Note: the PDK is modified. The flow below ran on ASAP7 with modified .lib files, in which the cells' delays, pin capacitances and power were randomly rescaled. The results are therefore not those of the original ASAP7. The other PDK files (.lef, .gds, wire RC) are unchanged.

===== config.mk =====
export PLATFORM = asap7
export DESIGN_NAME = alu_seq_exec
export DESIGN_NICKNAME = d
export VERILOG_FILES = /design/src/rtl/alu_pkg.sv /design/src/rtl/alu_shift_step.sv /design/src/rtl/alu_seq_exec.sv
export SDC_FILE = /design/constraint.sdc
export NUM_CORES = 1
export LEC_CHECK = 0
export ABC_AREA = 1
export BC_NLDM_LIB_FILES = /design/modified/asap7sc7p5t_AO_RVT_FF_nldm_211120.lib /design/modified/asap7sc7p5t_INVBUF_RVT_FF_nldm_220122.lib /design/modified/asap7sc7p5t_OA_RVT_FF_nldm_211120.lib /design/modified/asap7sc7p5t_SIMPLE_RVT_FF_nldm_211120.lib /design/modified/asap7sc7p5t_SEQ_RVT_FF_nldm_220123.lib
export BUFFER_PORTS_ARGS = -buffer_cell BUFx3_ASAP7_75t_R
export CORE_UTILIZATION = 40
export CORNER = BC
export CTS_CLUSTER_DIAMETER = 50
export DETAILED_ROUTE_END_ITERATION = 6
export PLACE_DENSITY = 0.7
export SKIP_CTS_REPAIR_TIMING = 1
export SYNTH_ARGS = -nofsm -noshare
export SYNTH_HDL_FRONTEND = slang
export SYNTH_SLANG_ARGS = --single-unit

===== constraint.sdc =====
# times in ps, capacitances in fF
create_clock -name Clock -period 210 [get_ports Clock]
set_input_delay 31.5 -clock Clock [delete_from_list [all_inputs] [get_ports Clock]]
set_output_delay 31.5 -clock Clock [all_outputs]
set_load 5 [all_outputs]

===== src/rtl/alu_pkg.sv =====
// Shared ALU constants: operand width, select codes, sequencer states and the
// single-cycle result helper used by the execution unit and the result mux.
package alu_pkg;

  localparam int WIDTH = 16;

  localparam logic [3:0] OP_ADD  = 4'b0000;
  localparam logic [3:0] OP_SLTI = 4'b0001;
  localparam logic [3:0] OP_SLL  = 4'b0110;
  localparam logic [3:0] OP_SRA  = 4'b0111;

  typedef enum logic [1:0] {
    IDLE  = 2'd0,
    SHIFT = 2'd1,
    DONE  = 2'd2
  } state_t;

  function automatic logic is_shift(input logic [3:0] s);
    return (s == OP_SLL) || (s == OP_SRA);
  endfunction

  // Shifts return A unchanged here, which is the correct result for a zero shift.
  function automatic logic [WIDTH-1:0] imm_result(input logic [WIDTH-1:0] a,
                                                  input logic [WIDTH-1:0] b,
                                                  input logic [3:0]       s);
    logic [WIDTH-1:0] r;
    case (s)
      OP_SLTI:        r = {{(WIDTH-1){1'b0}}, ($signed(a) < $signed(b))};
      OP_SLL, OP_SRA: r = a;
      OP_ADD:         r = a + b;
      default:        r = a + b;
    endcase
    return r;
  endfunction

endpackage


===== src/rtl/alu_shift_step.sv =====
// Combinational one-bit shifter: dir=0 shifts left with zero fill, dir=1 shifts
// right filling with the sign bit when arith=1, otherwise with zero.
module alu_shift_step
  import alu_pkg::*;
(
  input  logic [WIDTH-1:0] din,
  input  logic             dir,
  input  logic             arith,
  output logic [WIDTH-1:0] dout
);

  always_comb begin
    if (dir) begin
      dout = {(arith & din[WIDTH-1]), din[WIDTH-1:1]};
    end else begin
      dout = {din[WIDTH-2:0], 1'b0};
    end
  end

endmodule


===== src/rtl/alu_seq_exec.sv =====
// Multi-cycle ALU unit (add/slti/sll/sra): latency 1, or 1+k for shifts by k unless ALU_FAST_SHIFT_EN.
// Result is held in DONE until Dalja_ready; Hyrja_ready is low outside IDLE.
module alu_seq_exec
  import alu_pkg::*;
(
  input  logic             Clock,
  input  logic             Resetn,
  input  logic             Hyrja_valid,
  output logic             Hyrja_ready,
  input  logic [WIDTH-1:0] Hyrja_A,
  input  logic [WIDTH-1:0] Hyrja_B,
  input  logic [3:0]       S,
  output logic             Dalja_valid,
  input  logic             Dalja_ready,
  output logic [WIDTH-1:0] Dalja,
  output logic [3:0]       Dalja_S,
  output logic             Busy
);

  state_t           state, state_nxt;
  logic             accept;
  logic             long_shift;
  logic             shift_done;
  logic [WIDTH-1:0] dalja_q;
  logic [3:0]       dalja_s_q;

  assign accept = Hyrja_valid & Hyrja_ready;

`ifdef ALU_FAST_SHIFT_EN
  logic [WIDTH-1:0] fast_res;

  always_comb begin
    fast_res = imm_result(Hyrja_A, Hyrja_B, S);
    if (S == OP_SLL) begin
      fast_res = Hyrja_A << Hyrja_B[3:0];
    end else if (S == OP_SRA) begin
      fast_res = $signed(Hyrja_A) >>> Hyrja_B[3:0];
    end
  end

  assign long_shift = 1'b0;
  assign shift_done = 1'b0;

  always_ff @(posedge Clock) begin
    if (!Resetn) begin
      dalja_q   <= '0;
      dalja_s_q <= '0;
    end else if (accept) begin
      dalja_q   <= fast_res;
      dalja_s_q <= S;
    end
  end
`else
  logic [WIDTH-1:0] work, work_step;
  logic [3:0]       cnt;
  logic             is_sra;

  // Dalja_S already holds the latched select while shifting.
  assign is_sra     = (dalja_s_q == OP_SRA);
  assign long_shift = is_shift(S) && (Hyrja_B[3:0] != 4'd0);
  assign shift_done = (state == SHIFT) && (cnt == 4'd1);

  alu_shift_step u_step (
    .din   (work),
    .dir   (is_sra),
    .arith (is_sra),
    .dout  (work_step)
  );

  always_ff @(posedge Clock) begin
    if (!Resetn) begin
      dalja_q   <= '0;
      dalja_s_q <= '0;
      work      <= '0;
      cnt       <= '0;
    end else if (accept) begin
      dalja_s_q <= S;
      if (long_shift) begin
        work <= Hyrja_A;
        cnt  <= Hyrja_B[3:0];
      end else begin
        dalja_q <= imm_result(Hyrja_A, Hyrja_B, S);
      end
    end else if (state == SHIFT) begin
      work <= work_step;
      cnt  <= cnt - 4'd1;
      if (cnt == 4'd1) begin
        dalja_q <= work_step;
      end
    end
  end
`endif

  always_ff @(posedge Clock) begin
    if (!Resetn) begin
      state <= IDLE;
    end else begin
      state <= state_nxt;
    end
  end

  always_comb begin
    state_nxt = state;
    case (state)
      IDLE:    if (accept) state_nxt = long_shift ? SHIFT : DONE;
      SHIFT:   if (shift_done) state_nxt = DONE;
      DONE:    if (Dalja_ready) state_nxt = IDLE;
      default: state_nxt = IDLE;
    endcase
  end

  always_comb begin
    Hyrja_ready = (state == IDLE);
    Dalja_valid = (state == DONE);
    Busy        = (state != IDLE);
  end

  assign Dalja   = dalja_q;
  assign Dalja_S = dalja_s_q;

endmodule


===== asap7_excerpts/config.mk =====
# Some lines of asap7/config.mk
# A value set with ?= is a default, which the design's own settings replace.
export DONT_USE_CELLS          = *x1p*_ASAP7* *xp*_ASAP7*
export DONT_USE_CELLS          += SDF* ICG*
export MIN_ROUTING_LAYER       ?= M2
export MIN_CLK_ROUTING_LAYER   ?= M4
export MAX_ROUTING_LAYER       ?= M7

===== asap7_excerpts/tech.lef =====
# Some lines of asap7/lef/asap7_tech_1x_201209.lef
LAYER M1
  TYPE ROUTING ;
  DIRECTION VERTICAL ;
  PITCH 0.036 ;
  WIDTH 0.018 ;
END M1
LAYER M2
  TYPE ROUTING ;
  DIRECTION HORIZONTAL ;
  WIDTH 0.018 ;
  PITCH 0.045 0.036 ;
END M2
LAYER M3
  TYPE ROUTING ;
  DIRECTION VERTICAL ;
  PITCH 0.036 ;
  WIDTH 0.018 ;
END M3
LAYER M4
  TYPE ROUTING ;
  DIRECTION HORIZONTAL ;
  PITCH 0.048 ;
  WIDTH 0.024 ;
END M4
LAYER M5
  TYPE ROUTING ;
  DIRECTION VERTICAL ;
  PITCH 0.048 ;
  WIDTH 0.024 ;
END M5
LAYER M6
  TYPE ROUTING ;
  DIRECTION HORIZONTAL ;
  PITCH 0.064 ;
  WIDTH 0.032 ;
END M6
LAYER M7
  TYPE ROUTING ;
  DIRECTION VERTICAL ;
  PITCH 0.064 ;
  WIDTH 0.032 ;
  TYPE ROUTING ;
  DIRECTION VERTICAL ;
END M7
# Some lines of asap7/lef/asap7sc7p5t_28_R_1x_220121a.lef
SITE asap7sc7p5t
  CLASS CORE ;
  SIZE 0.054 BY 0.270 ;
END asap7sc7p5t

===== asap7_excerpts/setRC.tcl =====
# Some lines of asap7/setRC.tcl
# kohm/um and fF/um, for estimates until the routed wires are extracted.
set_layer_rc -layer M2 -resistance 4.62311E-02 -capacitance 1.84542E-01
set_layer_rc -layer M3 -resistance 3.63251E-02 -capacitance 1.53955E-01
set_layer_rc -layer M4 -resistance 2.03083E-02 -capacitance 1.89434E-01
set_layer_rc -layer M5 -resistance 1.93005E-02 -capacitance 1.71593E-01
set_layer_rc -layer M6 -resistance 1.18619E-02 -capacitance 1.76146E-01
set_layer_rc -layer M7 -resistance 1.25311E-02 -capacitance 1.47030E-01
set_wire_rc -signal -resistance 3.23151E-02 -capacitance 1.73323E-01
set_wire_rc -clock -resistance 5.13971E-02 -capacitance 1.44549E-01

===== asap7_excerpts/modified/cells.lib =====
/* modified .lib (not the original values) */
/* An excerpt, not the whole library; the values are the modified ones that the flow read. Cells:
   for some kinds of gate, the type with the most instances after synthesis of the first run. It
   also covers part of the worst setup path after synthesis of the first run. Delay tables are given
   for some arcs of that path, cut to the rows and columns near its slews and loads. Where several
   tables fit an arc's edges, the slowest sets its delay; tables that set no delay on this path are
   left out. The other tables are samples, cut to their first index points. Units and nominal
   conditions, the same in each file, are given once. Everything else is left out. */
/* /design/modified/asap7sc7p5t_AO_RVT_FF_nldm_211120.lib (modified) */
library (asap7sc7p5t_AO_RVT_FF_nldm_211120) {
  delay_model : table_lookup;
  capacitive_load_unit (1,ff);
  leakage_power_unit : "1pW";
  time_unit : "1ps";
  voltage_unit : "1V";
  input_threshold_pct_fall : 50;
  input_threshold_pct_rise : 50;
  nom_voltage : 0.77;
  output_threshold_pct_fall : 50;
  output_threshold_pct_rise : 50;
  slew_lower_threshold_pct_fall : 10;
  slew_lower_threshold_pct_rise : 10;
  slew_upper_threshold_pct_fall : 90;
  slew_upper_threshold_pct_rise : 90;
  lu_table_template (delay_template_7x7_x1) {
    variable_1 : input_net_transition;
    variable_2 : total_output_net_capacitance;
  }
  cell (AO21x1_ASAP7_75t_R) {
    area : 0.08748;
    leakage_power () {
      value : 117.282;
    }
    pin (Y) {
      direction : output;
      function : "(A1 * A2) + (B)";
      max_capacitance : 46.08;
      timing () {
        related_pin : "A1";
        timing_sense : positive_unate;
        timing_type : combinational;
        cell_rise (delay_template_7x7_x1) {
          index_1 ("5, 10, 20");
          index_2 ("0.72, 1.44");
          values ( \
            "11.5672, 13.7011", \
            "12.3908, 14.5282", \
            "13.7545, 15.9309" \
          );
        }
      }
    }
    pin (A1) {
      direction : input;
      capacitance : 0.632408;
      rise_capacitance : 0.632408;
      fall_capacitance : 0.623829;
    }
    pin (A2) {
      direction : input;
      capacitance : 0.646856;
      rise_capacitance : 0.646856;
      fall_capacitance : 0.646681;
    }
    pin (B) {
      direction : input;
      capacitance : 0.647152;
      rise_capacitance : 0.639354;
      fall_capacitance : 0.647152;
    }
  }
}
/* /design/modified/asap7sc7p5t_INVBUF_RVT_FF_nldm_220122.lib (modified) */
library (asap7sc7p5t_INVBUF_RVT_FF_nldm_211120) {
  lu_table_template (delay_template_7x7_x1) {
    variable_1 : input_net_transition;
    variable_2 : total_output_net_capacitance;
  }
  cell (BUFx6f_ASAP7_75t_R) {
    area : 0.1458;
    leakage_power () {
      value : 435.753;
    }
    pin (Y) {
      direction : output;
      function : "A";
      max_capacitance : 184.32;
      timing () {
        related_pin : "A";
        timing_sense : positive_unate;
        timing_type : combinational;
        cell_rise (delay_template_7x7_x1) {
          index_1 ("5, 10, 20");
          index_2 ("2.88, 5.76, 11.52");
          values ( \
            "10.1734, 11.7193, 14.3924", \
            "11.6072, 13.1452, 15.7951", \
            "13.9143, 15.4701, 18.1315" \
          );
        }
      }
    }
    pin (A) {
      direction : input;
      capacitance : 1.82643;
      rise_capacitance : 1.82643;
      fall_capacitance : 1.82158;
    }
  }
  cell (INVx1_ASAP7_75t_R) {
    area : 0.04374;
    leakage_power () {
      value : 37.1825;
    }
    pin (Y) {
      direction : output;
      function : "!A";
      max_capacitance : 46.08;
    }
    pin (A) {
      direction : input;
      capacitance : 0.656367;
      rise_capacitance : 0.656331;
      fall_capacitance : 0.656367;
    }
  }
  cell (INVx2_ASAP7_75t_R) {
    area : 0.05832;
    pin (Y) {
      direction : output;
      function : "!A";
      max_capacitance : 92.16;
      timing () {
        related_pin : "A";
        timing_sense : negative_unate;
        timing_type : combinational;
        cell_rise (delay_template_7x7_x1) {
          index_1 ("5, 10");
          index_2 ("2.88, 5.76");
          values ( \
            "4.16942, 6.5292", \
            "5.20285, 7.52154" \
          );
        }
      }
    }
    pin (A) {
      direction : input;
      capacitance : 1.26763;
      rise_capacitance : 1.26671;
      fall_capacitance : 1.26763;
    }
  }
}
/* /design/modified/asap7sc7p5t_OA_RVT_FF_nldm_211120.lib (modified) */
library (asap7sc7p5t_OA_RVT_FF_nldm_211120) {
  lu_table_template (delay_template_7x7_x1) {
    variable_1 : input_net_transition;
    variable_2 : total_output_net_capacitance;
  }
  power_lut_template (power_template_7x7_x1) {
    variable_1 : input_transition_time;
    variable_2 : total_output_net_capacitance;
  }
  cell (OA21x2_ASAP7_75t_R) {
    area : 0.10206;
    leakage_power () {
      value : 114.841;
    }
    pin (Y) {
      direction : output;
      function : "(A1 * B) + (A2 * B)";
      max_capacitance : 92.16;
      internal_power () {
        related_pin : "B";
        when : "(!A1 * A2)";
        rise_power (power_template_7x7_x1) {
          index_1 ("5, 10");
          index_2 ("1.44, 2.88, 5.76");
          values ( \
            "0.232155, 0.242899, 0.254871", \
            "0.225847, 0.235877, 0.248486" \
          );
        }
      }
    }
    pin (A1) {
      direction : input;
      capacitance : 0.618357;
      rise_capacitance : 0.61012;
      fall_capacitance : 0.618357;
    }
    pin (A2) {
      direction : input;
      capacitance : 0.64849;
      rise_capacitance : 0.64849;
      fall_capacitance : 0.648421;
    }
    pin (B) {
      direction : input;
      capacitance : 0.636321;
      rise_capacitance : 0.636321;
      fall_capacitance : 0.629252;
    }
  }
  cell (OAI21x1_ASAP7_75t_R) {
    area : 0.11664;
    pin (Y) {
      direction : output;
      function : "(!A1 * !A2) + (!B)";
      max_capacitance : 46.08;
      timing () {
        related_pin : "B";
        timing_sense : negative_unate;
        timing_type : combinational;
        when : "(!A1 * A2)";
        cell_rise (delay_template_7x7_x1) {
          index_1 ("5, 10");
          index_2 ("0.72, 1.44");
          values ( \
            "2.25765, 2.77208", \
            "2.88518, 3.53875" \
          );
        }
      }
    }
    pin (A1) {
      direction : input;
      capacitance : 1.23921;
      rise_capacitance : 1.23921;
      fall_capacitance : 1.22492;
    }
    pin (A2) {
      direction : input;
      capacitance : 1.07892;
      rise_capacitance : 1.07761;
      fall_capacitance : 1.07892;
    }
    pin (B) {
      direction : input;
      capacitance : 1.37889;
      rise_capacitance : 1.37827;
      fall_capacitance : 1.37889;
    }
  }
}
/* /design/modified/asap7sc7p5t_SIMPLE_RVT_FF_nldm_211120.lib (modified) */
library (asap7sc7p5t_SIMPLE_RVT_FF_nldm_250407) {
  lu_table_template (delay_template_7x7) {
    variable_1 : input_net_transition;
    variable_2 : total_output_net_capacitance;
  }
  power_lut_template (power_template_7x7) {
    variable_1 : input_transition_time;
    variable_2 : total_output_net_capacitance;
  }
  cell (AND2x2_ASAP7_75t_R) {
    area : 0.08748;
    cell_leakage_power : 124.29;
    leakage_power () {
      value : 124.29;
    }
    pin (Y) {
      direction : output;
      function : "(A * B)";
      max_capacitance : 92.16;
      timing () {
        related_pin : "A";
        timing_sense : positive_unate;
        timing_type : combinational;
        cell_rise (delay_template_7x7) {
          index_1 ("5, 10, 20");
          index_2 ("1.44, 2.88");
          values ( \
            "7.4765, 8.7567", \
            "7.97553, 9.25451", \
            "8.86615, 10.1519" \
          );
        }
      }
    }
    pin (A) {
      direction : input;
      capacitance : 0.774772;
      rise_capacitance : 0.774772;
      fall_capacitance : 0.759303;
    }
    pin (B) {
      direction : input;
      capacitance : 0.790505;
      rise_capacitance : 0.78931;
      fall_capacitance : 0.790505;
    }
  }
  cell (AND3x4_ASAP7_75t_R) {
    area : 0.20412;
    pin (Y) {
      direction : output;
      function : "(A * B * C)";
      max_capacitance : 184.32;
      timing () {
        related_pin : "A";
        timing_sense : positive_unate;
        timing_type : combinational;
        cell_rise (delay_template_7x7) {
          index_1 ("5, 10");
          index_2 ("2.88, 5.76");
          values ( \
            "9.64231, 11.148", \
            "10.3408, 11.8459" \
          );
        }
      }
    }
    pin (A) {
      direction : input;
      capacitance : 1.48681;
      rise_capacitance : 1.48403;
      fall_capacitance : 1.48681;
    }
    pin (B) {
      direction : input;
      capacitance : 1.42577;
      rise_capacitance : 1.42577;
      fall_capacitance : 1.38155;
    }
    pin (C) {
      direction : input;
      capacitance : 1.47438;
      rise_capacitance : 1.47438;
      fall_capacitance : 1.42864;
    }
  }
  cell (MAJx2_ASAP7_75t_R) {
    area : 0.13122;
    cell_leakage_power : 235.642;
    leakage_power () {
      value : 235.642;
    }
    pin (Y) {
      direction : output;
      function : "(A * B) + (A * C) + (B * C)";
      max_capacitance : 92.16;
      timing () {
        related_pin : "A";
        timing_sense : positive_unate;
        timing_type : combinational;
        cell_rise (delay_template_7x7) {
          index_1 ("5, 10");
          index_2 ("1.44, 2.88, 5.76");
          values ( \
            "10.8848, 12.5688, 15.4497", \
            "11.8308, 13.5122, 16.386" \
          );
        }
      }
    }
    pin (A) {
      direction : input;
      capacitance : 0.864717;
      rise_capacitance : 0.864717;
      fall_capacitance : 0.864316;
    }
    pin (B) {
      direction : input;
      capacitance : 1.63842;
      rise_capacitance : 1.62394;
      fall_capacitance : 1.63842;
    }
    pin (C) {
      direction : input;
      capacitance : 1.41095;
      rise_capacitance : 1.40761;
      fall_capacitance : 1.41095;
    }
  }
  cell (NAND2x1_ASAP7_75t_R) {
    area : 0.08748;
    cell_leakage_power : 113.916;
    leakage_power () {
      value : 113.916;
    }
    pin (Y) {
      direction : output;
      function : "(!A) + (!B)";
      max_capacitance : 46.08;
    }
    pin (A) {
      direction : input;
      capacitance : 1.00345;
      rise_capacitance : 1.00345;
      fall_capacitance : 0.972138;
    }
    pin (B) {
      direction : input;
      capacitance : 1.00491;
      rise_capacitance : 1.00341;
      fall_capacitance : 1.00491;
    }
  }
  cell (NAND2x2_ASAP7_75t_R) {
    area : 0.1458;
    pin (Y) {
      direction : output;
      function : "(!A) + (!B)";
      max_capacitance : 92.16;
      timing () {
        related_pin : "B";
        timing_sense : negative_unate;
        timing_type : combinational;
        cell_rise (delay_template_7x7) {
          index_1 ("5, 10, 20");
          index_2 ("1.44, 2.88");
          values ( \
            "4.88376, 6.50072", \
            "6.10069, 7.73226", \
            "7.83113, 9.9829" \
          );
        }
      }
    }
    pin (A) {
      direction : input;
      capacitance : 1.95215;
      rise_capacitance : 1.95215;
      fall_capacitance : 1.89366;
    }
    pin (B) {
      direction : input;
      capacitance : 2.06624;
      rise_capacitance : 2.06269;
      fall_capacitance : 2.06624;
    }
  }
  cell (NOR2x1_ASAP7_75t_R) {
    area : 0.08748;
    cell_leakage_power : 65.5982;
    leakage_power () {
      value : 65.5982;
    }
    pin (Y) {
      direction : output;
      function : "(!A * !B)";
      max_capacitance : 46.08;
      timing () {
        related_pin : "A";
        timing_sense : negative_unate;
        timing_type : combinational;
        cell_rise (delay_template_7x7) {
          index_1 ("5, 10");
          index_2 ("0.72, 1.44, 2.88");
          values ( \
            "3.84408, 4.91434, 7.00762", \
            "4.53456, 5.63898, 7.74273" \
          );
        }
      }
      internal_power () {
        related_pin : "B";
        rise_power (power_template_7x7) {
          index_1 ("5, 10");
          index_2 ("0.72, 1.44, 2.88");
          values ( \
            "0.833371, 0.85263, 0.86812", \
            "0.811958, 0.82793, 0.848978" \
          );
        }
      }
    }
    pin (A) {
      direction : input;
      capacitance : 1.04586;
      rise_capacitance : 1.01064;
      fall_capacitance : 1.04586;
    }
    pin (B) {
      direction : input;
      capacitance : 1.06002;
      rise_capacitance : 1.06002;
      fall_capacitance : 1.05814;
    }
  }
  cell (OR2x2_ASAP7_75t_R) {
    area : 0.08748;
    cell_leakage_power : 181.558;
    leakage_power () {
      value : 181.558;
    }
    pin (Y) {
      direction : output;
      function : "(A) + (B)";
      max_capacitance : 92.16;
      timing () {
        related_pin : "A";
        timing_sense : positive_unate;
        timing_type : combinational;
        cell_rise (delay_template_7x7) {
          index_1 ("5, 10");
          index_2 ("1.44, 2.88, 5.76");
          values ( \
            "7.42752, 8.65228, 10.8114", \
            "8.23909, 9.46067, 11.6238" \
          );
        }
      }
    }
    pin (A) {
      direction : input;
      capacitance : 0.803767;
      rise_capacitance : 0.786115;
      fall_capacitance : 0.803767;
    }
    pin (B) {
      direction : input;
      capacitance : 0.800859;
      rise_capacitance : 0.800859;
      fall_capacitance : 0.800059;
    }
  }
  cell (XOR2x2_ASAP7_75t_R) {
    area : 0.16038;
    cell_leakage_power : 206.613;
    leakage_power () {
      value : 206.613;
    }
    pin (Y) {
      direction : output;
      function : "(A * !B) + (!A * B)";
      max_capacitance : 92.16;
      timing () {
        related_pin : "A";
        timing_sense : non_unate;
        timing_type : combinational;
        cell_rise (delay_template_7x7) {
          index_1 ("5, 10");
          index_2 ("1.44, 2.88");
          values ( \
            "18.542, 20.6172", \
            "19.7198, 21.7983" \
          );
        }
      }
    }
    pin (A) {
      direction : input;
      capacitance : 1.11533;
      rise_capacitance : 1.02897;
      fall_capacitance : 1.11533;
    }
    pin (B) {
      direction : input;
      capacitance : 1.21155;
      rise_capacitance : 1.21155;
      fall_capacitance : 1.20422;
    }
  }
}
/* /design/modified/asap7sc7p5t_SEQ_RVT_FF_nldm_220123.lib (modified) */
library (asap7sc7p5t_SEQ_RVT_FF_nldm_220123) {
  lu_table_template (delay_template_7x7) {
    variable_1 : input_net_transition;
    variable_2 : total_output_net_capacitance;
  }
  power_lut_template (passive_power_template_7x1) {
    variable_1 : input_transition_time;
  }
  cell (DFFHQNx1_ASAP7_75t_R) {
    area : 0.2916;
    leakage_power () {
      value : 143.163;
    }
    pin (QN) {
      direction : output;
      function : "IQN";
      max_capacitance : 46.08;
      timing () {
        related_pin : "CLK";
        timing_sense : non_unate;
        timing_type : rising_edge;
        cell_rise (delay_template_7x7) {
          index_1 ("5, 10, 20");
          index_2 ("0.72, 1.44");
          values ( \
            "22.9533, 25.2186", \
            "24.0229, 26.2611", \
            "25.7664, 28.033" \
          );
        }
      }
    }
    pin (CLK) {
      direction : input;
      capacitance : 0.595091;
      rise_capacitance : 0.589892;
      fall_capacitance : 0.595091;
      internal_power () {
        when : "(!D * !QN)";
        fall_power (passive_power_template_7x1) {
          index_1 ("5, 10");
          values ( \
            "0.766435, 0.760248" \
          );
        }
      }
    }
    pin (D) {
      direction : input;
      capacitance : 0.708339;
      rise_capacitance : 0.708339;
      fall_capacitance : 0.705952;
    }
    ff (IQN,IQNN) {
      clocked_on : "CLK";
      next_state : "!D";
    }
  }
}

(results with the modified .lib)
Word-level counts from Yosys, hierarchy flattened --
Cells that the tools add are included.
Cells by class: add/sub/neg operators 2, eq/ne operators 12, mux-type cells 17, order comparisons 1, reduce and logical (&&, ||, !) cells 12, bitwise logic cells 2
Operator list (count):
- 2-to-1 mux 16 bit | 8
- one-hot mux 16 bit (2 select lines) | 1
- adder 16 bit | 1
- less-than comparator 16 bit | 1
- == test 4 x 3 -> 1 bit (second input constant) | 3
- 2-to-1 mux 4 bit | 3
- == test 4 x 1 -> 1 bit (second input constant) | 2
- 2-to-1 mux 2 bit | 4
- inequality test 2 x 1 -> 1 bit (second input constant) | 3
- one-hot mux 2 bit (3 select lines) | 1
- AND reduction 3 bit | 2
- nonzero test 2 bit | 3
- inequality test 2 bit (second input constant) | 2
- nonzero test 4 bit | 1
- subtractor 4 x 1 -> 4 bit (second input constant) | 1
- bitwise AND 1 bit | 2
- == test 2 x 1 -> 1 bit (second input constant) | 1
- == test 2 bit (second input constant) | 1
- logical AND 1 bit | 2
- logical NOT 2 bit | 1
- AND reduction 2 bit | 1
- OR reduction 2 bit | 1
- logical OR 1 bit | 1
Word-level totals: logic and storage cells 51, bits in registers 42

Logic depth before layout (Yosys ltp) --
Gate-level depths: netlist of the first run.
depth after elaboration 6, mapped depth 14, depth with buffers taken out 14

Cells and area by module --
A second synthesis of the first run with hierarchy kept.
Unflattened totals: cells, all modules 590, area, all modules 59.982 sq um
Modules (own cells, without submodules):
- alu_seq_exec | area each 55.389 sq um, cells each 546, instances 1
- alu_shift_step | area each 4.593 sq um, cells each 44, instances 1

Worst setup path after synthesis of the first run --
Ideal clock, no wire load.
path kind in2reg, from input port S[3], to register dalja_q[14] (netlist: Dalja[14]), cell stages on the path 13, path slack 83.7 ps, data required time 200.0 ps, data arrival time 116.4 ps, path through INVx2 > AND3x4 > INVx3 > NOR2x1 > INVx2 > NAND2x2 > INVx2 > NOR2x2 > BUFx6f > INVx2 > OA211x2 > OAI21x1 > AND2x2
Between the ends: longest elaborated chain between the ends 5, elaborated cells on any way between the ends 11, classes of those cells 4 x eq/ne; 3 x mux; 4 x reduce/logical
Ends and longest elaborated chain:
- start: declaration | line alu_seq_exec.sv:12 | input logic [3:0] S,
- == test 4 x 3 -> 1 bit | line alu_pkg.sv:19, alu_pkg.sv:27
- OR reduction 2 bit / logical OR 1 bit (equally long branches) | line alu_pkg.sv:27, alu_pkg.sv:19
- one-hot mux 16 bit (2 select lines) / logical AND 1 bit (equally long branches) | line alu_pkg.sv:27, alu_seq_exec.sv:60
- 2-to-1 mux 16 bit / inequality test 2 bit (equally long branches)
- 2-to-1 mux 16 bit / AND reduction 3 bit (equally long branches)
- end signal: assignment | line alu_seq_exec.sv:82 | dalja_q <= imm_result(Hyrja_A, Hyrja_B, S);
- end signal: assignment | line alu_seq_exec.sv:88 | dalja_q <= work_step;
- end: declaration | line alu_seq_exec.sv:24 | logic [WIDTH-1:0] dalja_q;
Several ways; a longest one is shown, not always the timed one. The select of a mux whose other input is x is not followed. A chain may end at the register's enable or synchronous reset.

Final worst setup path of the first run --
from register state[0], to register dalja_q[3] (netlist: Dalja[3])
Between the ends: longest elaborated chain between the ends 4, elaborated cells on any way between the ends 8, classes of those cells 2 x eq/ne; 1 x mux; 1 x bitwise; 4 x reduce/logical
Ends and longest elaborated chain:
- start: declaration | line alu_seq_exec.sv:20 | state_t state, state_nxt;
- start signal: assignment | line alu_seq_exec.sv:98 | state <= state_nxt;
- logical NOT 2 bit | line alu_seq_exec.sv:113 | Hyrja_ready = (state == IDLE);
- bitwise AND 1 bit | line alu_seq_exec.sv:27 | assign accept = Hyrja_valid & Hyrja_ready;
- inequality test 2 bit (no line) / nonzero test 2 bit (equally long branches)
- AND reduction 3 bit (no line)
Several ways; a longest one is shown, not always the timed one.

The excerpt's cells in the synthesized netlist of the first run --
Instances and area:
- INVx1 | count 135, area 5.905 sq um
- NOR2x1 | count 68, area 5.949 sq um
- OA21x2 | count 66, area 6.736 sq um
- OAI21x1 | count 50, area 5.832 sq um
- AO21x1 | count 43, area 3.762 sq um
- DFFHQNx1 | count 42, area 12.247 sq um
- NAND2x1 | count 41, area 3.587 sq um
- AND2x2 | count 29, area 2.537 sq um
- INVx2 | count 14, area 0.816 sq um
- XOR2x2 | count 8, area 1.283 sq um
- BUFx6f | count 8, area 1.166 sq um
- OR2x2 | count 6, area 0.525 sq um
- MAJx2 | count 4, area 0.525 sq um
- AND3x4 | count 1, area 0.204 sq um
- NAND2x2 | count 1, area 0.146 sq um
- types not in the excerpt (21) | count 86, area 9.419 sq um
- all cells | count 602, area 60.638 sq um

Cell delays on the worst setup path before layout of the first run --
Ideal clock, no wire load.
Launch: path kind in2reg, arrival at the input port 31.5 ps
Arc by arc:
- INVx2 | timing arc A->Y, edges fall->rise, input transition 0.0 ps, load capacitance 3.33 fF, cell delay 3.5 ps
- AND3x4 | timing arc A->Y, edges rise->rise, input transition 6.3 ps, load capacitance 5.03 fF, cell delay 10.9 ps
- INVx3 | timing arc A->Y, edges rise->fall, input transition 7.0 ps, load capacitance 3.90 fF, cell delay 4.0 ps
- NOR2x1 | timing arc A->Y, edges fall->rise, input transition 5.1 ps, load capacitance 2.27 fF, cell delay 6.1 ps
- INVx2 | timing arc A->Y, edges rise->fall, input transition 9.2 ps, load capacitance 2.07 fF, cell delay 3.8 ps
- NAND2x2 | timing arc B->Y, edges fall->rise, input transition 4.5 ps, load capacitance 2.04 fF, cell delay 5.4 ps
- INVx2 | timing arc A->Y, edges rise->fall, input transition 9.3 ps, load capacitance 2.13 fF, cell delay 3.9 ps
- NOR2x2 | timing arc B->Y, edges fall->rise, input transition 4.6 ps, load capacitance 5.15 fF, cell delay 6.1 ps
- BUFx6f | timing arc A->Y, edges rise->rise, input transition 10.4 ps, load capacitance 7.88 fF, cell delay 14.2 ps
- INVx2 | timing arc A->Y, edges rise->fall, input transition 10.3 ps, load capacitance 2.15 fF, cell delay 4.1 ps
- OA211x2 | timing arc C->Y, edges fall->fall, input transition 4.8 ps, load capacitance 1.38 fF, cell delay 13.5 ps
- OAI21x1 | timing arc B->Y, edges fall->rise, input transition 5.6 ps, load capacitance 0.77 fF, cell delay 2.4 ps
- AND2x2 | timing arc A->Y, edges rise->rise, input transition 5.3 ps, load capacitance 0.71 fF, cell delay 6.9 ps
End of the path: data arrival time 116.4 ps, data required time 200.0 ps, path slack 83.7 ps

(results with the modified .lib)
==> results of run 1 <==
-- through the flow --
stage	std cells	setup WS, ps	total power [mW]	util
6_report	745	59.41	1.195	0.4537
5_1_grt	745	54.45	1.230	0.4537
4_1_cts	745	65.60	1.198	0.4537
3_5_place_dp	737	47.99	0.9691	0.4487
3_3_place_gp	737	51.78	0.9647	0.4487
2_1_floorplan	602	83.65	0.8682	-
-- report_power, final --
| group | leakage [nW] | total, mW | internal [mW] | switching, mW |
|---|---|---|---|---|
| registers | 6.46 | 0.389 | 0.368 | 0.0216 |
| logic | 46.3 | 0.568 | 0.280 | 0.288 |
| clock network | 0.909 | 0.238 | 0.124 | 0.114 |
| total | 53.6 | 1.20 | 0.771 | 0.424 |
-- worst max-delay path, stage by stage, from the launching register on --
cell,delay [ps]
DFFHQNx1,33
AND3x1,30
NAND2x2,8
INVx2,5
NOR2x2,17
AO21x1,25
INVx1,5
OAI21x1,4
INVx2,3
-- worst max-delay path by stage --
stage / startpoint / endpoint / slack [ps]
floorplan: S[3] / Dalja[14] / 84
global placement: Hyrja_valid / Dalja[5] / 52
detailed placement: Hyrja_B[1] / Dalja[5] / 48
CTS: state[0] / Dalja[5] / 66
global route: state[0] / work[14] / 54
finish: state[0] / Dalja[3] / 59
-- cell families (layout without fill, tap and decap cells) --
kind of cell             count (synthesis)  in the layout
buffers and inverters                  170            223
AO/OA/AOI/OAI                          181            181
AND/OR/NAND/NOR                        195            195
XOR/XNOR                                 9              9
adder cells (fa/ha/maj)                  5              5
flip-flops                              42             42
-- area by class of cell --
| type | instances | share of cell area |
|---|---|---|
| well taps | 90 | 0.03883 |
| repair buffers | 64 | 0.08285 |
| inverters | 151 | 0.1016 |
| clock inverters | 2 | 0.001510 |
| multi-input cells | 390 | 0.5842 |
| flip-flops and latches | 42 | 0.1812 |
| clock buffers | 6 | 0.009709 |
-- state kept, by name (all words and copies together), names as in the netlist --
signal / count
Dalja_S: 4
work: 16
cnt: 4
Dalja: 16
state: 2
-- placed cells by master (no fill, tap or decap), types with 2 or more instances in the layout --
cell type / count
AND2x2: 29
AND3x1: 28
AND4x1: 2
AO21x1: 43
AOI21x1: 3
BUFx3: 64
BUFx4: 5
DFFHQNx1: 42
INVx1: 136
INVx2: 15
INVx3: 2
MAJx2: 4
NAND2x1: 41
NOR2x1: 68
NOR3x1: 11
OA211x2: 13
OA21x2: 66
OAI21x1: 50
OAI22x1: 3
OR2x2: 6
OR4x1: 3
XOR2x2: 8
-- per-layer routing --
metal	wire (µm)	global-route usage
M5	41	0.01813
M2	486	0.1687
M7	0	0
M6	0	0
M3	634	0.1592
M4	101	0.01491
==> results.yml, run 1 <==
outcome:
  status: "finished clean"
synth:
  synth_top_area_share: 0.2020
  synth_top_area_cell: "DFFHQNx1"
  synth_xor_area_frac: 0.02380
  yosysMostFrequentCell: "INVx1"
  synthTopCellsByCount: "INVx1 (135), NOR2x1 (68), OA21x2 (66)"
  synthAdderAreaFrac: 0.01202
  syn_area_um2: 60.64
  synth-compound-area-share: 0.3143
  synthArstFlopShare: 0
  yosys.area_share.simple: 0.3010
  synth_area_per_cell_um2: 0.1007
  yosys_warnings: 1
  synth_comb_area_leader: "compound AO/OA/AOI/OAI gates"
  synth_fp_nets: 643
  synthCells: 602
  synth_area_leaders: "DFFHQNx1 (20%), OA21x2 (11%), NOR2x1 (9.8%)"
  synth_cell_types: 36
  seq_area_frac_synth: 0.2020
  synth-seq-cells: 42
  ys.flop_type: "DFFHQNx1"
timing:
  setup_viol: 0
  max_slew_margin: 0.7812
  rsz0062_at_grt: "false"
  fin_crit_ps: 150.6
  period_share: 0.7171
  drv_slew: 0
  fin_skew_ps: 2.497
  hold_violations: 0
  max_freq_mhz: 6641
  holdWs_ps: 4.766
  worst_pin_slew_ps: 70.00
  tns_ps: 0
floorplan:
  io-pin-count: 63
  core_um2: 148.9
  fp-row-count: 45
  die_h_um: 14.31
  initial_core_util: 0.4071
  die_w_um: 14.31
  dieArea_um2: 204.8
detailed_routing:
  vias: 4743
  wire_per_inst_um: 1.695
  drc: 0
  drt_first_iter_violations: 22
  firstDrtPassIters: 4
  drtAntennaViolNets: 0
  vias_per_cell: 6.366
  routed_wl_um: 1263
placement:
  place_area_um2: 66.82
  dp_hpwl_um: 1047
  place_congestion: 0.5574
  io_buffers: 62
cts:
  cts_root_buf: "BUFx4"
  htreeDepth: 2
  clk_latency_ps: 40
  cts_buffers: 5
  clkTransAtPathRegs_ps: 18
  tritoncts: "done"
  clkSinkCount: 42
  clock_path_buffers: 2
worst_setup_path:
  critPathRequiredTime_ps: 245
  reg2reg_depth: 8
  cp-start-kind: "flop"
  path_class: "flop to flop"
  critPathMaxFanout: 30
  rr_endpoint: "Dalja[3]"
  crit_arrival_ps: 186
  worst_setup_path_end_kind: "flop"
  regToRegSetupSlack_ps: 59
  timing.rr.start: "state[0]"
power_and_ir_drop:
  ir_drop_uv: 4327
  p_leak_nw: 53.62
  power.density_nw_per_um2: 17690
global_route:
  gr-total-overflow: 0
  grt_max_degree: 31
  grt_pass1_vias: 4450
  grt_pass1_wl_um: 2052
  grt_usage: 0.07510
layout:
  fin_nets: 695
  fill_cells: 813
  multi_input_area_um2: 39.48
  area_growth_pct: 11.45
  final_area_um2: 67.58
  drive_above_1_share: 0.3328
  num_antenna_cells: 0
  seq_area_um2: 12.25
job:
  drv_cap: 0
worst_hold_path:
  hp-start: "S[0]"
  hold_depth: 3
  holdPathEnd: "Dalja_S[0]"
  hp-class: "primary input to flop"
No activity file was read; power rests on OpenSTA's default activity.
==> inputs of run 2 (changes only) <==
Clock period 210 ps to 147 ps, I/O delays scaled along.
(results with the modified .lib)
==> results.yml, run 2 (synthesis gave the netlist of run 1 again) <==
outcome:
  status: "finished clean"
detailed_routing:
  routed_wl_um: 1287
  drc: 0
  vias: 4871
  wire_per_inst_um: 1.702
  vias_per_cell: 6.443
  drt_first_iter_violations: 47
  drtAntennaViolNets: 0
  firstDrtPassIters: 4
global_route:
  grt_pass1_vias: 4509
  grt_max_degree: 31
  gr-total-overflow: 0
  grt_pass1_wl_um: 2091
  grt_usage: 0.07659
cts:
  clkSinkCount: 42
  htreeDepth: 2
  cts_buffers: 5
  clkTransAtPathRegs_ps: 18
  tritoncts: "done"
  cts_root_buf: "BUFx4"
  clk_latency_ps: 40
  clock_path_buffers: 2
power_and_ir_drop:
  switchingPower_mw: 0.6109
  p_leak_nw: 55.03
  p_sw_frac: 0.3595
  power_frac_comb: 0.494
  ir_drop_uv: 5974
  sequentialPowerShare: 0.326
  p_int_mw: 1.089
  pwr-share-clk: 0.180
  power.density_nw_per_um2: 24760
timing:
  fin_skew_ps: 2.446
  tns_ps: 0
  period_share: 0.9281
  setup_viol: 0
  rsz0062_at_grt: "false"
  fin_crit_ps: 136.4
  hold_violations: 0
  worst_pin_slew_ps: 67.13
  drv_slew: 0
  max_freq_mhz: 7330
  max_slew_margin: 0.7902
layout:
  layout_common_cells: "INVx1 (135), BUFx3 (71), NOR2x1 (68), OA21x2 (66), OAI21x1 (50)"
  final_common_cell: "INVx1"
  drive_above_1_share: 0.3453
  area_growth_pct: 13.18
  post-route-util: 0.4608
  fin_nets: 706
  num_antenna_cells: 0
floorplan:
  fp-row-count: 45
  dieArea_um2: 204.8
  die_h_um: 14.31
  io-pin-count: 63
  die_w_um: 14.31
  core_um2: 148.9
  initial_core_util: 0.4071
worst_setup_path:
  crit_arrival_ps: 176
  cp-start-kind: "flop"
  path_class: "flop to flop"
  critPathRequiredTime_ps: 186
  worst_setup_path_end_kind: "flop"
  critPathMaxFanout: 19
placement:
  io_buffers: 62
  place_congestion: 0.5485
  dp_hpwl_um: 1049
job:
  drv_cap: 0
worst_hold_path:
  hp-class: "primary input to flop"
-- run 2: routing by layer --
layer	global-route usage	vias up	wire [µm]
M7	0	-	0
M1	-	2023	-
M6	0	0	0
M2	0.1764	2559	495
M5	0.02013	0	42
M3	0.1585	240	644
M4	0.01396	49	104
-- run 2: final cells by class --
| type | instances | area [µm²] |
|---|---|---|
| clock buffers | 5 | 0.5103 |
| well taps | 90 | 2.624 |
| fillers | 817 | 80.31 |
| repair buffers | 75 | 6.721 |
| flip-flops and latches | 42 | 12.25 |
| multi-input cells | 390 | 39.48 |
| inverters | 151 | 6.867 |
| clock inverters | 3 | 0.1750 |
-- run 2: worst paths after layout --
kind                  start    endpoint  slack [ps]  cells past startpoint
setup / recovery   state[0]    Dalja[3]          11                      7
hold / removal         S[3]  Dalja_S[3]           2                      4
setup reg to reg   state[0]    Dalja[3]          11                      7
hold reg to reg   Dalja[11]   Dalja[11]          30                      2
-- run 2: through the flow --
step                hold slack, ps  instance area, µm²  worst slack (ps)  instances  total power, mW
finish                       1.939               68.63             10.57        756            1.699
global route                0.3279               68.63             7.800        756            1.747
CTS                         -4.310               68.56             12.49        755            1.703
detailed placement           29.63               67.87             3.580        747            1.409
global placement             29.75               67.87             3.332        747            1.403
floorplan                    25.35               60.64             23.86        602            1.240
-- run 2: worst max-delay path, cell delays in order, from the launching register on --
cell and delay [ps]:
DFFHQNx1 33, AND3x1 21, BUFx6f 19, INVx3 12, OA211x2 16, AO21x1 17
OAI21x1 5, INVx2 2
-- run 2: power by group through the flow --
stage / clock network [mW] / registers, mW / logic, mW
2_1_floorplan: 0 / 0.568 / 0.672
3_3_place_gp: 0 / 0.571 / 0.832
3_5_place_dp: 0 / 0.572 / 0.837
4_1_cts: 0.309 / 0.555 / 0.839
5_1_grt: 0.319 / 0.557 / 0.871
6_report: 0.306 / 0.555 / 0.839
==> inputs of run 3 (changes only) <==
Settings changed: CELL_PAD_IN_SITES_DETAIL_PLACEMENT set to 2, CELL_PAD_IN_SITES_GLOBAL_PLACEMENT set to 2, CORE_UTILIZATION 40 to 36, PLACE_DENSITY 0.7 to 0.93.
(results with the modified .lib)
==> results.yml, run 3 (synthesis gave the netlist of run 1 again) <==
detailed_routing:
  drtAntennaViolNets: 0
  drc: 0
  firstDrtPassIters: 3
  vias_per_cell: 6.581
  drt_first_iter_violations: 63
  vias: 5021
  routed_wl_um: 1570
  wire_per_inst_um: 2.058
cts:
  tritoncts: "done"
  clk_latency_ps: 42
  htreeDepth: 2
  clock_path_buffers: 2
  clkTransAtPathRegs_ps: 20
  cts_root_buf: "BUFx4"
  clkSinkCount: 42
  cts_buffers: 5
global_route:
  grt_usage: 0.08513
  gr-total-overflow: 0
  grt_max_degree: 31
  grt_pass1_wl_um: 2516
  grt_pass1_vias: 5173
timing:
  setup_viol: 0
  rsz0062_at_grt: "false"
  hold_violations: 0
  tns_ps: 0
  holdWs_ps: 3.178
  drv_slew: 0
  max_slew_margin: 0.7739
  fin_crit_ps: 135.6
  period_share: 0.9227
  worst_pin_slew_ps: 72.36
  fin_skew_ps: 3.009
  max_freq_mhz: 7373
layout:
  final_area_um2: 69.37
  drive_above_1_share: 0.3483
  fill_cells: 1161
  post-route-util: 0.4236
  seq_area_um2: 12.25
  fin_nets: 709
  final_common_cell: "INVx1"
  num_antenna_cells: 0
  area_growth_pct: 14.40
  multi_input_area_um2: 39.48
  layout_common_cells: "INVx1 (135), BUFx3 (74), NOR2x1 (68), OA21x2 (66), OAI21x1 (50)"
placement:
  place_area_um2: 68.10
  io_buffers: 62
  dp_hpwl_um: 1273
  place_congestion: 0.5494
power_and_ir_drop:
  p_leak_nw: 56.02
  power.density_nw_per_um2: 27200
  ir_drop_uv: 12710
  p_int_mw: 1.238
  p_sw_frac: 0.3439
  switchingPower_mw: 0.6488
  power_frac_comb: 0.452
  pwr-share-clk: 0.254
  sequentialPowerShare: 0.294
job:
  drv_cap: 0
worst_setup_path:
  critPathRequiredTime_ps: 184
  worst_setup_path_end_kind: "flop"
  critPathTopFamily: "simple AND/OR/NAND/NOR gates"
  cp_cell_sequence: "AND3x1, NAND2x2, INVx2, NOR2x2, AO21x1, INVx1, AND2x2"
  path_class: "flop to flop"
  crit_buf_inv: 2
  cp-start-kind: "flop"
  slowest_stage: "DFFHQNx1"
  critPathMaxFanout: 30
  crit_arrival_ps: 172
  cpPeakStageDelay_ps: 34
worst_hold_path:
  hp-class: "primary input to flop"
floorplan:
  initial_core_util: 0.3702
  die_h_um: 14.98
  fp-row-count: 47
  io-pin-count: 63
  core_um2: 163.8
  dieArea_um2: 224.3
  die_w_um: 14.98
outcome:
  status: "finished clean"
==> run 3: path summary, 6_finish.rpt <==
kind                     end  depth (start not counted)  startpoint  slack [ps]
setup reg to reg   Dalja[12]                          7    state[0]          11
setup / recovery   Dalja[12]                          7    state[0]          11
hold / removal    Dalja_S[1]                          4        S[1]           3
hold reg to reg    Dalja[11]                          2   Dalja[11]          30
==> run 3: area by class of cell <==
cell class / instances / share of cell area
inverter: 151 / 0.09899
clock buffer: 6 / 0.01366
sequential: 42 / 0.1765
tap: 94 / 0.03951
clock inverter: 2 / 0.002522
timing repair buffer: 78 / 0.09962
multi-input combinational: 390 / 0.5691
==> run 3: stage by stage <==
step / std cells / power [mW] / worst slack [ps]
3_5_place_dp: 753 / 1.423 / 1.703
4_1_cts: 761 / 1.891 / 11.59
5_1_grt: 763 / 1.937 / 5.031
3_3_place_gp: 753 / 1.407 / 5.267
6_report: 763 / 1.887 / 11.37
2_1_floorplan: 602 / 1.240 / 23.86
==> run 3: tightest hold or removal path, stage by stage <==
cell and delay [ps]:
BUFx3 10, INVx1 5, NAND2x1 4, OA211x2 11
==> run 3: power groups by stage <==
stage	clock (mW)	combinational, mW	sequential [mW]
final	0.479	0.853	0.555
after global routing	0.492	0.887	0.558
after CTS	0.482	0.854	0.555
after detailed placement	0	0.851	0.572
after global placement	0	0.836	0.571
after floorplan	0	0.672	0.568
==> run 3: per-layer routing <==
layer / routed length, µm / track usage / vias to the layer above
M1: - / - / 2029
M2: 640 / 0.1907 / 2734
M3: 795 / 0.1863 / 219
M4: 90 / 0.01311 / 39
M5: 44 / 0.01800 / 0
M6: 0 / 0 / 0
M7: 0 / 0 / -
